### src/rtl/rr_arb_mux_pkg.sv
// Shared helpers for the round-robin arbiter slice: FSM state codes and the
// lowest-set-bit idiom that several muxes in this codebase reuse.
package rr_arb_mux_pkg;

    // Widest one-hot vector lsb_isolate handles; callers zero-extend into it
    localparam int LSB_MAX_W = 64;

    // Arbiter FSM states
    localparam logic [0:0] STATE_IDLE = 1'b0;
    localparam logic [0:0] STATE_LOCK = 1'b1;

    // Keep only the lowest set bit of x (zero stays zero)
    function automatic logic [LSB_MAX_W-1:0] lsb_isolate(input logic [LSB_MAX_W-1:0] x);
        return x & ~(x - {{(LSB_MAX_W-1){1'b0}}, 1'b1});
    endfunction

endpackage

### src/rtl/one_hot_mux.sv
// Generic AND-OR data mux driven by a one-hot (or all-zero) select vector.
// An all-zero select yields all-zero data.
module one_hot_mux #(
    parameter int WIDTH         = 32,
    parameter int CNT           = 5,
    parameter int ONE_HOT_CHECK = 1
) (
    input  logic [CNT-1:0]       sel_i,
    input  logic [WIDTH*CNT-1:0] data_i,
    output logic [WIDTH-1:0]     data_o
);

    // OR together every lane whose select bit is set
    always_comb begin
        data_o = '0;
        for (int i = 0; i < CNT; i++) begin
            if (sel_i[i]) begin
                data_o = data_o | data_i[WIDTH*i +: WIDTH];
            end
        end
    end

    generate
        if (ONE_HOT_CHECK != 0) begin : gCheck
            // Flag selects with more than one bit set during simulation
            always_comb begin
                assert ($onehot0(sel_i));
            end
        end
    endgenerate

endmodule

### src/rtl/rr_pick.sv
// Masked-priority round-robin pick: the lowest valid requester strictly above
// the pointer wins, falling back to the lowest valid requester overall.
module rr_pick
    import rr_arb_mux_pkg::*;
#(
    parameter int CNT = 5
) (
    input  logic [CNT-1:0] req_vld,
    input  logic [CNT-1:0] ptr,
    output logic [CNT-1:0] pick
);

    logic [CNT-1:0] atOrBelow;
    logic [CNT-1:0] hi;

    // When ptr is the top bit the shift overflows to zero, the mask becomes
    // all ones, hi is empty and the pick wraps back to index 0.
    assign atOrBelow = (ptr << 1) - CNT'(1);
    assign hi        = req_vld & ~atOrBelow;

    // Prefer requesters above the pointer, else wrap to the full valid set
    always_comb begin
        if (|hi) begin
            pick = CNT'(lsb_isolate(LSB_MAX_W'(hi)));
        end else begin
            pick = CNT'(lsb_isolate(LSB_MAX_W'(req_vld)));
        end
    end

endmodule

### src/rtl/rr_arb_mux.sv
// Round-robin arbiter with packet locking in front of one registered output
// channel. A multi-beat packet keeps the grant until its last beat is taken.
module rr_arb_mux
    import rr_arb_mux_pkg::*;
#(
    parameter int WIDTH = 32,
    parameter int CNT   = 5
) (
    input  logic                 clk,
    input  logic                 rst,
    input  logic [CNT-1:0]       req_vld,
    input  logic [CNT-1:0]       req_last,
    input  logic [WIDTH*CNT-1:0] req_data,
    output logic [CNT-1:0]       req_rdy,
    output logic                 out_vld,
    output logic [WIDTH-1:0]     out_data,
    output logic                 out_last,
    output logic [CNT-1:0]       out_src,
    input  logic                 out_rdy
);

    // Pointer resets to the top requester so requester 0 wins first
    localparam logic [CNT-1:0] PTR_RST = {1'b1, {(CNT-1){1'b0}}};

    logic [0:0]       state_q,    state_d;
    logic [CNT-1:0]   lock_q,     lock_d;
    logic [CNT-1:0]   ptr_q,      ptr_d;
    logic             out_vld_q,  out_vld_d;
    logic [WIDTH-1:0] out_data_q, out_data_d;
    logic             out_last_q, out_last_d;
    logic [CNT-1:0]   out_src_q,  out_src_d;

    logic [CNT-1:0]   pick;
    logic [CNT-1:0]   grant;
    logic [WIDTH-1:0] muxData;
    logic             load;
    logic             winLast;
    logic             accept;

    rr_pick #(
        .CNT(CNT)
    ) uPick (
        .req_vld(req_vld),
        .ptr    (ptr_q),
        .pick   (pick)
    );

    one_hot_mux #(
        .WIDTH        (WIDTH),
        .CNT          (CNT),
        .ONE_HOT_CHECK(0)
    ) uMux (
        .sel_i (grant),
        .data_i(req_data),
        .data_o(muxData)
    );

    assign load    = !out_vld_q || out_rdy;
    assign winLast = |(grant & req_last);
    assign accept  = load && (|grant);
    assign req_rdy = grant & {CNT{load}};

    // Grant follows the rotating pick when idle, or only the locked owner
    always_comb begin
        if (state_q == STATE_IDLE) begin
            grant = pick;
        end else begin
            grant = lock_q & req_vld;
        end
    end

    // Lock on a non-last beat, release and advance the pointer on the last
    always_comb begin
        state_d = state_q;
        lock_d  = lock_q;
        ptr_d   = ptr_q;
        if (accept) begin
            if (state_q == STATE_IDLE) begin
                if (winLast) begin
                    ptr_d = grant;
                end else begin
                    lock_d  = grant;
                    state_d = STATE_LOCK;
                end
            end else if (winLast) begin
                ptr_d   = lock_q;
                lock_d  = '0;
                state_d = STATE_IDLE;
            end
        end
    end

    // Output stage loads the winner, or empties when nobody is granted
    always_comb begin
        out_vld_d  = out_vld_q;
        out_data_d = out_data_q;
        out_last_d = out_last_q;
        out_src_d  = out_src_q;
        if (load) begin
            if (|grant) begin
                out_vld_d  = 1'b1;
                out_data_d = muxData;
                out_last_d = winLast;
                out_src_d  = grant;
            end else begin
                out_vld_d  = 1'b0;
            end
        end
    end

    // State registers; reset abandons any partially sent packet
    always_ff @(posedge clk or posedge rst) begin
        if (rst) begin
            state_q    <= STATE_IDLE;
            lock_q     <= '0;
            ptr_q      <= PTR_RST;
            out_vld_q  <= 1'b0;
            out_data_q <= '0;
            out_last_q <= 1'b0;
            out_src_q  <= '0;
        end else begin
            state_q    <= state_d;
            lock_q     <= lock_d;
            ptr_q      <= ptr_d;
            out_vld_q  <= out_vld_d;
            out_data_q <= out_data_d;
            out_last_q <= out_last_d;
            out_src_q  <= out_src_d;
        end
    end

    assign out_vld  = out_vld_q;
    assign out_data = out_data_q;
    assign out_last = out_last_q;
    assign out_src  = out_src_q;

endmodule

### config.mk
export PLATFORM = ihp-sg13g2
export DESIGN_NAME = rr_arb_mux
export DESIGN_NICKNAME = d
export VERILOG_FILES = /design/src/rtl/rr_arb_mux_pkg.sv /design/src/rtl/one_hot_mux.sv /design/src/rtl/rr_pick.sv /design/src/rtl/rr_arb_mux.sv
export SDC_FILE = /design/constraint.sdc
export NUM_CORES = 1
export LEC_CHECK = 0
export ABC_AREA = 1
export BUFFER_PORTS_ARGS = -buffer_cell sg13g2_buf_4
export CORE_MARGIN = 20
export CORE_UTILIZATION = 55
export DETAILED_ROUTE_END_ITERATION = 6
export GPL_TIMING_DRIVEN = 0
export PLACE_DENSITY = 0.89
export SLEW_MARGIN = 20
export SYNTH_ARGS = -nofsm -noshare
export SYNTH_HDL_FRONTEND = slang
export SYNTH_HIERARCHICAL = 1
export SYNTH_SLANG_ARGS = --single-unit
### constraint.sdc
create_clock -name clk -period 3.9 [get_ports clk]
set_input_delay 0.195 -clock clk [delete_from_list [all_inputs] [get_ports clk]]
set_output_delay 0.195 -clock clk [all_outputs]
set_load 0.01 [all_outputs]
Yosys cells after proc, flatten, opt, wreduce, memory -nomap -nowiden. Cells that the tools add are included.

Flip-flop bits (word level): 49. Input port bits: 173. Output and inout port bits: 44. Logic and storage cells: 49.

Add/sub/neg operators: 3. Bitwise operators: 13. Reductions and logical operators: 9. Muxes and demuxes: 15. Equality and inequality tests: 2.

Operator list (count): 32-bit 2-to-1 mux (5); 32-bit OR (4); 5-bit bitwise AND (6); 5-bit 2-to-1 mux (5); 5-bit inverter (3); 5-bit OR reduction (3); 5-bit by 1-bit subtractor with 5-bit output (second input constant) (3); 4-bit 2-to-1 mux (3); 2-bit AND reduction (2); 3-bit AND reduction (1); 1-bit 2-to-1 mux (2); 2-bit by 1-bit inequality test with 1-bit output (second input constant) (1); 2-bit inequality test (second input constant) (1); 1-bit logical AND (1); 1-bit logical NOT (1); 1-bit logical OR (1).

Logic depth before layout (Yosys ltp). Gate-level depths: netlist of run 1.

Word-level depth: 17. Depth in mapped cells: 18. Depth with buffers taken out: 18.

Cells and area by module. The synthesis of run 1 kept the hierarchy.

Modules (own cells, without submodules): rr_arb_mux (area an instance 4031.6 µm², cells each 180, instances 1, sequential area each 2449.4 µm²); one_hot_mux (area an instance 3643.3 µm², cells each 340, instances 1, sequential area each 0.0 µm²); rr_pick (area an instance 275.8 µm², cells each 32, instances 1, sequential area each 0.0 µm²).

Least setup slack after synthesis of run 1. Ideal clock, no wire load.

Path type: register to register. Start: register ptr_q[0]. End: register out_data_q[10] (netlist: out_data[10]). Setup time: 0.122 ns. Required time: 3.778 ns. Clock period less this slack: 1.538 ns. Path buffers: 1. Arrival: 1.416 ns. Cell stages (with the launch flop): 14. Slack: 2.362 ns. Cell sequence: dfrbpq_1 nor2_2 nand2_2 nand2_2 nand3_1 nand3_1 nand2_1 nand2_1 nand2_1 nor3_2 nand2_2 nand2_2 buf_8 mux2_1.

Cells in the longest elaborated chain, start to end: 15. Elaborated cells between the ends (all ways): 20. Classes of those cells: add/sub: 2; mux: 7; bitwise: 8; reduce/logical: 3.

RTL lines: start: declaration (line rr_arb_mux.sv:27) `logic [CNT-1:0] ptr_q, ptr_d;`; start signal: assignment (line rr_arb_mux.sv:124) `ptr_q <= ptr_d;`; 5-bit by 1-bit subtractor with 5-bit output (*) (line rr_pick.sv:18) `assign atOrBelow = (ptr << 1) - CNT'(1);`; 5-bit inverter (*) (line rr_pick.sv:19) `assign hi = req_vld & ~atOrBelow;`; 5-bit bitwise AND (*) (line rr_pick.sv:19); 5-bit by 1-bit subtractor with 5-bit output (line rr_arb_mux_pkg.sv:14) `return x & ~(x - {{(LSB_MAX_W-1){1'b0}}, 1'b1});`; 5-bit inverter (line rr_arb_mux_pkg.sv:14); 5-bit bitwise AND (line rr_arb_mux_pkg.sv:14); 5-bit 2-to-1 mux (*) (line rr_pick.sv:23) `if (|hi) begin`; via pick[1] (line rr_arb_mux.sv:33) `logic [CNT-1:0] pick;`; 5-bit 2-to-1 mux (*) (line rr_arb_mux.sv:65) `if (state_q == STATE_IDLE) begin`; via grant[1] (line rr_arb_mux.sv:34) `logic [CNT-1:0] grant;`; 32-bit 2-to-1 mux (line one_hot_mux.sv:17) `if (sel_i[i]) begin`; 32-bit OR (line one_hot_mux.sv:18) `data_o = data_o | data_i[WIDTH*i +: WIDTH];`; 32-bit 2-to-1 mux (line one_hot_mux.sv:17); 32-bit OR (line one_hot_mux.sv:18); 32-bit 2-to-1 mux (line one_hot_mux.sv:17); 32-bit OR (line one_hot_mux.sv:18); 32-bit 2-to-1 mux (line one_hot_mux.sv:17); end signal: assignment (line rr_arb_mux.sv:126) `out_data_q <= out_data_d;`; end: declaration (line rr_arb_mux.sv:29) `logic [WIDTH-1:0] out_data_q, out_data_d;`.

Mark *: on every way through the listed nets, which the timed path passes. The rest lies on a longest branch. A chain may end at the register's enable or synchronous reset.

Worst setup path after layout of run 1.
Start: register ptr_q[0]. End: register out_data_q[4] (netlist: out_data[4]).

The elaborated chain is that of the path after synthesis.

==> results.md, run 1 <==
- Critical Setup Path Class: reg -> reg
- Result of the run: completed
- Ys Warns: 5
- Post-Synthesis Mean Instance Area: approximately 14 um^2
- Vias: between 4000 and 5000
- Final number of hold-violating endpoints: 0
- DPL Wire Length: 18900 um
- Gpl congestion: 0.624
- Horizontal die dimension: 160 um
- Net switching power: 781 uW
- Data required time at the worst endpoint: 4.01 ns
- Number of global-route vias before repair: around 4300
- Post-synthesis instance area: 0.00788 mm^2
- Worst min path class: in -> reg
- Worst path arrival time: between 2 and 2.5 ns
- Total number of placement rows: 30
- Max Cap Violations: 0
- Leak pwr: 0.267 uW
- Portion of total power attributed to combinational logic: 0.545
- Post_cts resized: 0
- RSZ-0062 raised after global routing: no
- Number of buffers added by the clock tree synthesis step: 9
- Relative area change from synthesis to final layout: 44.8%
- Final design area excluding fillers: 0.0114 mm^2
- Routed Antenna Nets: 0
- Number of antenna cells inserted: 0
- Sw frac: 0.307
- Post-synthesis instance total: 548
- Number of H-tree levels: 3
- Buffers inserted during post-CTS setup optimization: 0
- Final wirelength: 21600 um
- Worst-skew pair later-pin latency: 0.24 ns
- Port buffer count: 216
- Maximum number of pins on one net before global-route repair: 9
- Num tapcells: 0
- TritonCTS clock tree: done
- Initial standard-cell utilization of the core: 0.583
- Transition time at the pin with the least slew margin: 0.385 ns
- Area of the die: 0.0255 mm^2
- Number of pins with negative max-slew slack in the final report: 0
- Time the worst path needs with I/O delays and setup: 2.08 ns
- Vias per cell: 5.12
- Residual overflow from global routing: 0
- Wire length of the first global-routing pass: 33000 um
- Power share of the clock group: 0.082
- CTS Sinks: 49
- Placed Area: between 0.01 and 0.015 mm^2
- Max Freq: 0.480 GHz
- Max clock buf depth: 2
- Slew HR: 0.847
- Cts hold-fix bufs: 0
- Post-synth net total: between 700 and 800
- Crit path max fanout: 8
- Fraction of layout cells with a size suffix above 1: 0.541
- Top-level I/O count: about 220
- DRC viols: 0
- Post-route clock period utilization: 0.534
- Standard cell core area: 0.0135 mm^2
- Final Setup Violations: 0
- CP endpoint kind: flop
- Avg WL per Cell: 26.7 um
- Floorplan die height: 160 um
- Count of nets after finishing: between 900 and 1000
- Global routing usage summed across all routing layers: 0.116
- Seq pwr share: 0.373
- Cell Int Power: around 1800 uW
- Number of max-fanout violations in the final report: 0
- Worst ir drop on vdd: between 3 and 4 mV
- Clock-pin slew reported for the worst setup and hold paths after clock tree synthesis: approximately 0.05 ns
- Clock root buffer master: sg13g2_buf_4
- Number of violations reported at the end of detailed-routing iteration 0: between 200 and 300
- Worst setup skew after layout: approximately 0.0086 ns
- Worst Setup Start Kind: flop
- Detailed Routing Iterations Pass 1: 4
- Final TNS setup: 0 ns
- Total power consumption of the routed design: 2540 uW
- Cell Pwr Density: 223 mW/mm^2
- Initial antenna violation count: 0
-- metrics by stage --
stage / instances / hold WS, ns / util / setup WS, ns
finish: 811 / 0.259 / 0.845 / 1.82
global route: 811 / 0.280 / 0.845 / 1.65
CTS: 811 / 0.245 / 0.845 / 1.82
detailed placement: 795 / 0.297 / 0.832 / 1.83
global placement: 764 / 0.290 / 0.816 / 2.18
floorplan: 548 / 0.275 / - / 2.36
-- per-layer routing --
layer | vias to the layer above | track usage | wire length (um)
Metal5 | - | 0 | 0
Metal4 | 0 | 0.00266 | 703
Metal3 | 115 | 0.172 | 9160
Metal2 | 1811 | 0.307 | 11800
Metal1 | 2225 | - | -
-- placed cells by master, fill, tap and decap left out --
master / count
sg13g2_nor2_2: 6
sg13g2_o21ai_1: 2
sg13g2_inv_8: 1
sg13g2_nor2_1: 5
sg13g2_buf_8: 14
sg13g2_buf_16: 13
sg13g2_and3_1: 1
sg13g2_nor3_2: 1
sg13g2_buf_1: 31
sg13g2_nand2b_1: 1
sg13g2_nor2b_2: 33
sg13g2_a21oi_1: 6
sg13g2_a21oi_2: 3
sg13g2_nand3b_1: 1
sg13g2_inv_1: 53
sg13g2_buf_4: 225
sg13g2_a21o_1: 6
sg13g2_mux2_1: 32
sg13g2_nand2_2: 143
sg13g2_nor2b_1: 2
sg13g2_nor3_1: 2
sg13g2_nand3_1: 14
sg13g2_and2_1: 6
sg13g2_nand2_1: 161
sg13g2_dfrbpq_1: 49
-- path summary, 6_finish.rpt --
| check | startpoint | end | slack [ns] | cells after the start |
|---|---|---|---|---|
| setup / recovery | ptr_q[0] | out_data[4] | 1.82 | 14 |
| setup reg to reg | ptr_q[0] | out_data[4] | 1.82 | 14 |
| max in group asynchronous | rst | out_src[2] | 3.04 | 5 |
| hold reg to reg | lock_q[2] | lock_q[2] | 0.31 | 2 |
| min in group asynchronous | rst | out_data[9] | 0.48 | 4 |
| hold / removal | req_vld[0] | lock_q[0] | 0.26 | 4 |
-- critical path: stages, from the launching register on --
cell	delay [ns]
sg13g2_dfrbpq_1	0.22
sg13g2_nor2_2	0.11
sg13g2_nand2_2	0.07
sg13g2_nand2_2	0.04
sg13g2_nand3_1	0.16
sg13g2_nand3_1	0.09
sg13g2_nand2_1	0.07
sg13g2_nand2_1	0.06
sg13g2_nand2_1	0.21
sg13g2_nor3_2	0.14
sg13g2_nand2_2	0.06
sg13g2_nand2_2	0.13
sg13g2_buf_8	0.13
sg13g2_buf_1	0.23
sg13g2_mux2_1	0.22
-- area by class of cell --
class / count / area (um^2)
sequential: 49 / 2400
fill: 520 / 2090
timing repair buffer: 247 / 3360
clock inverter: 7 / 38.1
multi-input combinational: 425 / 4290
inverter: 47 / 269
clock buffer: 9 / 131
buffer: 27 / 920
-- flip-flops by register name, summed over array words and instances, names as in the netlist --
signal,flops
ptr_q,4
state_q,1
out_src,5
out_last,1
lock_q,5
out_data,32
out_vld,1
-- power by group through the flow --
stage / Clock (uW) / Combinational [uW] / Sequential [uW]
after floorplan: 0 / 929 / 964
after global placement: 0 / 1300 / 955
after detailed placement: 0 / 1390 / 958
after CTS: 213 / 1390 / 950
after global routing: 226 / 1490 / 959
final: 209 / 1390 / 949
(Power assumes the default switching activity.)
==> inputs of run 2 (changes only) <==
--- a/config.mk
+++ b/config.mk
@@ -5,13 +5,13 @@
 export SDC_FILE = /design/constraint.sdc
 export NUM_CORES = 1
 export LEC_CHECK = 0
-export ABC_AREA = 1
+export ABC_AREA = 0
 export BUFFER_PORTS_ARGS = -buffer_cell sg13g2_buf_4
 export CORE_MARGIN = 20
-export CORE_UTILIZATION = 55
+export CORE_UTILIZATION = 47
 export DETAILED_ROUTE_END_ITERATION = 6
 export GPL_TIMING_DRIVEN = 0
-export PLACE_DENSITY = 0.89
+export PLACE_DENSITY = 0.83
 export SLEW_MARGIN = 20
 export SYNTH_ARGS = -nofsm -noshare
 export SYNTH_HDL_FRONTEND = slang
==> constraint.sdc (replaced) <==
create_clock -name clk -period 2 [get_ports clk]
set_input_delay 0.1 -clock clk [delete_from_list [all_inputs] [get_ports clk]]
set_output_delay 0.1 -clock clk [all_outputs]
set_load 0.01 [all_outputs]
==> run 2 against run 1 <==
- largest power group unchanged
- global-route usage shrank 0.17 points
- total power rose to 2.5 times the previous value
- largest cell class is now buffers
- critical path type unchanged
- sequential share of layout area increased by 3.7 points
==> results.md, run 2 <==
- Post-route clock period utilization: 0.930
- Cts hold-fix bufs: 0
- Fraction of layout cells with a size suffix above 1: 0.421
- Setup slack of the critical path after layout: 0.139 ns
- Final Setup Violations: 0
- Post-synth net total: 530
- Gpl congestion: 0.608
- Final TNS setup: 0 ns
- Number of max-fanout violations in the final report: 0
- Clock root buffer master: sg13g2_buf_4
- RSZ-0062 raised after global routing: no
- Leak pwr: around 0.28 uW
- Result of the run: completed
- Total number of placement rows: 29
- CP endpoint kind: flop
- Wire length of the first global-routing pass: 30100 um
- Slew HR: 0.889
- Most common cell after layout, fill and taps aside: sg13g2_buf_4
- Area of the die: 0.0237 mm^2
- Core utilization of the finished layout: 0.781
- Final number of hold-violating endpoints: 0
- Number of pins with negative max-slew slack in the final report: 0
- Avg WL per Cell: 32.4 um
- Vias: 3944
- Number of buffers added by the clock tree synthesis step: 9
- Transition time at the pin with the least slew margin: 0.278 ns
- Number of antenna cells inserted: 0
- Worst setup skew after layout: 0.0105 ns
- Time the worst path needs with I/O delays and setup: 1.86 ns
- Standard cell core area: 0.0125 mm^2
- Clock-pin slew reported for the worst setup and hold paths after clock tree synthesis: 0.06 ns
- Initial standard-cell utilization of the core: 0.490
- Worst ir drop on vdd: between 8 and 9 mV
- Max Freq: 0.537 GHz
- Crit path max fanout: 8
- Pre-CTS setup slack: -0.154 ns
- Post-synthesis instance total: between 300 and 400
- Post-Synthesis Mean Instance Area: 17.1 um^2
- Highest-utilization routing layer at the global route stage: Metal2
- DRC viols: 0
- Num tapcells: 0
- Maximum number of pins on one net before global-route repair: 9
- Top-level I/O count: roughly 220
- Routed Antenna Nets: 0
- Worst min path class: in -> reg
- Worst path arrival time: about 2.0 ns
- Number of global-route vias before repair: 3953
- Final wirelength: 20400 um
- Non-filler cells in the finished layout: about 630
- Vias per cell: 6.27
- Ys Warns: 5
- Number of violations reported at the end of detailed-routing iteration 0: 230
- Detailed Routing Iterations Pass 1: 4
- CTS Sinks: 49
- Metal4 track demand over resource in global routing: 0.00329
- Residual overflow from global routing: 0
- Horizontal die dimension: 154 um
- Cell total after placement: 607
- Highest-count cells in the layout ignoring fill and taps: 230 x sg13g2_buf_4, 66 x sg13g2_a22oi_1, 49 x sg13g2_nand2_1
- Max Cap Violations: 0
- DPL Wire Length: 17500 um
- Post-synthesis instance area: 0.00611 mm^2
- Fill cell count: approximately 530
- Floorplan die height: 154 um
- Count of nets after finishing: 797
- Worst Setup Start Kind: flop
- Global routing usage summed across all routing layers: 0.115
- Data required time at the worst endpoint: about 2.1 ns
- Worst-skew pair later-pin latency: 0.24 ns
- TritonCTS clock tree: done
- Port buffer count: 216
- GR Util Metal3: 0.174
- Metal2 Usage GRT: 0.297
- Number of H-tree levels: 3
- Max clock buf depth: 2
- Largest register FFs: 32
- Initial antenna violation count: 0
- Critical Setup Path Class: reg -> reg
- Cell Pwr Density: 655 mW/mm^2
- Relative area change from synthesis to final layout: 59.4%
## run 2: what timing repair did
action	in CTS	in global routing
setup buffers	1	5
resized for setup	3	8
pin swaps	1	3
hold endpoints to repair	0	0
setup endpoints to repair	27	38
## run 2: cell type report
type                       count  area, um^2  share of cell area
multi-input combinational    273        3000               0.308
clock buffer                   9         131              0.0134
buffer                        30         688              0.0706
clock inverter                 7        38.1             0.00391
timing repair buffer         256        3450               0.354
sequential                    49        2400               0.247
inverter                       5        27.2             0.00280
## run 2: metrics by stage
stage	power [uW]	hold WS, ns	area, um^2
floorplan	4560	0.273	6110
global placement	5700	0.303	9240
detailed placement	5890	0.305	9490
CTS	6330	0.141	9670
global route	6730	0.151	9730
finish	6380	0.155	9730
## run 2: worst paths after layout
check                             startpoint  slack [ns]           end  cells past startpoint
worst min-delay path            req_data[93]        0.16  out_data[29]                      4
worst max register to register      ptr_q[0]        0.14  out_data[10]                     12
worst max-delay path                ptr_q[0]        0.14  out_data[10]                     12
max in group asynchronous                rst        1.27    out_src[4]                      5
worst min register to register  out_data[31]        0.32  out_data[31]                      1
min in group asynchronous                rst        0.35      ptr_q[0]                      4
## run 2: critical path: stages, from the launching register on
cell             delay [ns]
sg13g2_dfrbpq_2        0.23
sg13g2_nor2_1          0.12
sg13g2_nor3_1          0.06
sg13g2_or3_1           0.18
sg13g2_o21ai_1         0.16
sg13g2_nand2b_1        0.15
sg13g2_nand2_2         0.11
sg13g2_nor4_2          0.07
sg13g2_nor2_1          0.07
sg13g2_buf_4           0.15
sg13g2_buf_8           0.09
sg13g2_buf_2           0.14
sg13g2_mux2_1          0.19
## run 2: per-layer routing
| layer | vias up | wire [um] |
|---|---|---|
| Metal1 | 1919 | - |
| Metal2 | 1853 | 10400 |
| Metal3 | 169 | 9090 |
| Metal4 | 3 | 818 |
| Metal5 | - | 24 |
## run 2: power by group
group	internal (uW)	switching (uW)
Combinational	2120	1580
Clock	177	238
Sequential	2050	212
Total	4350	2030
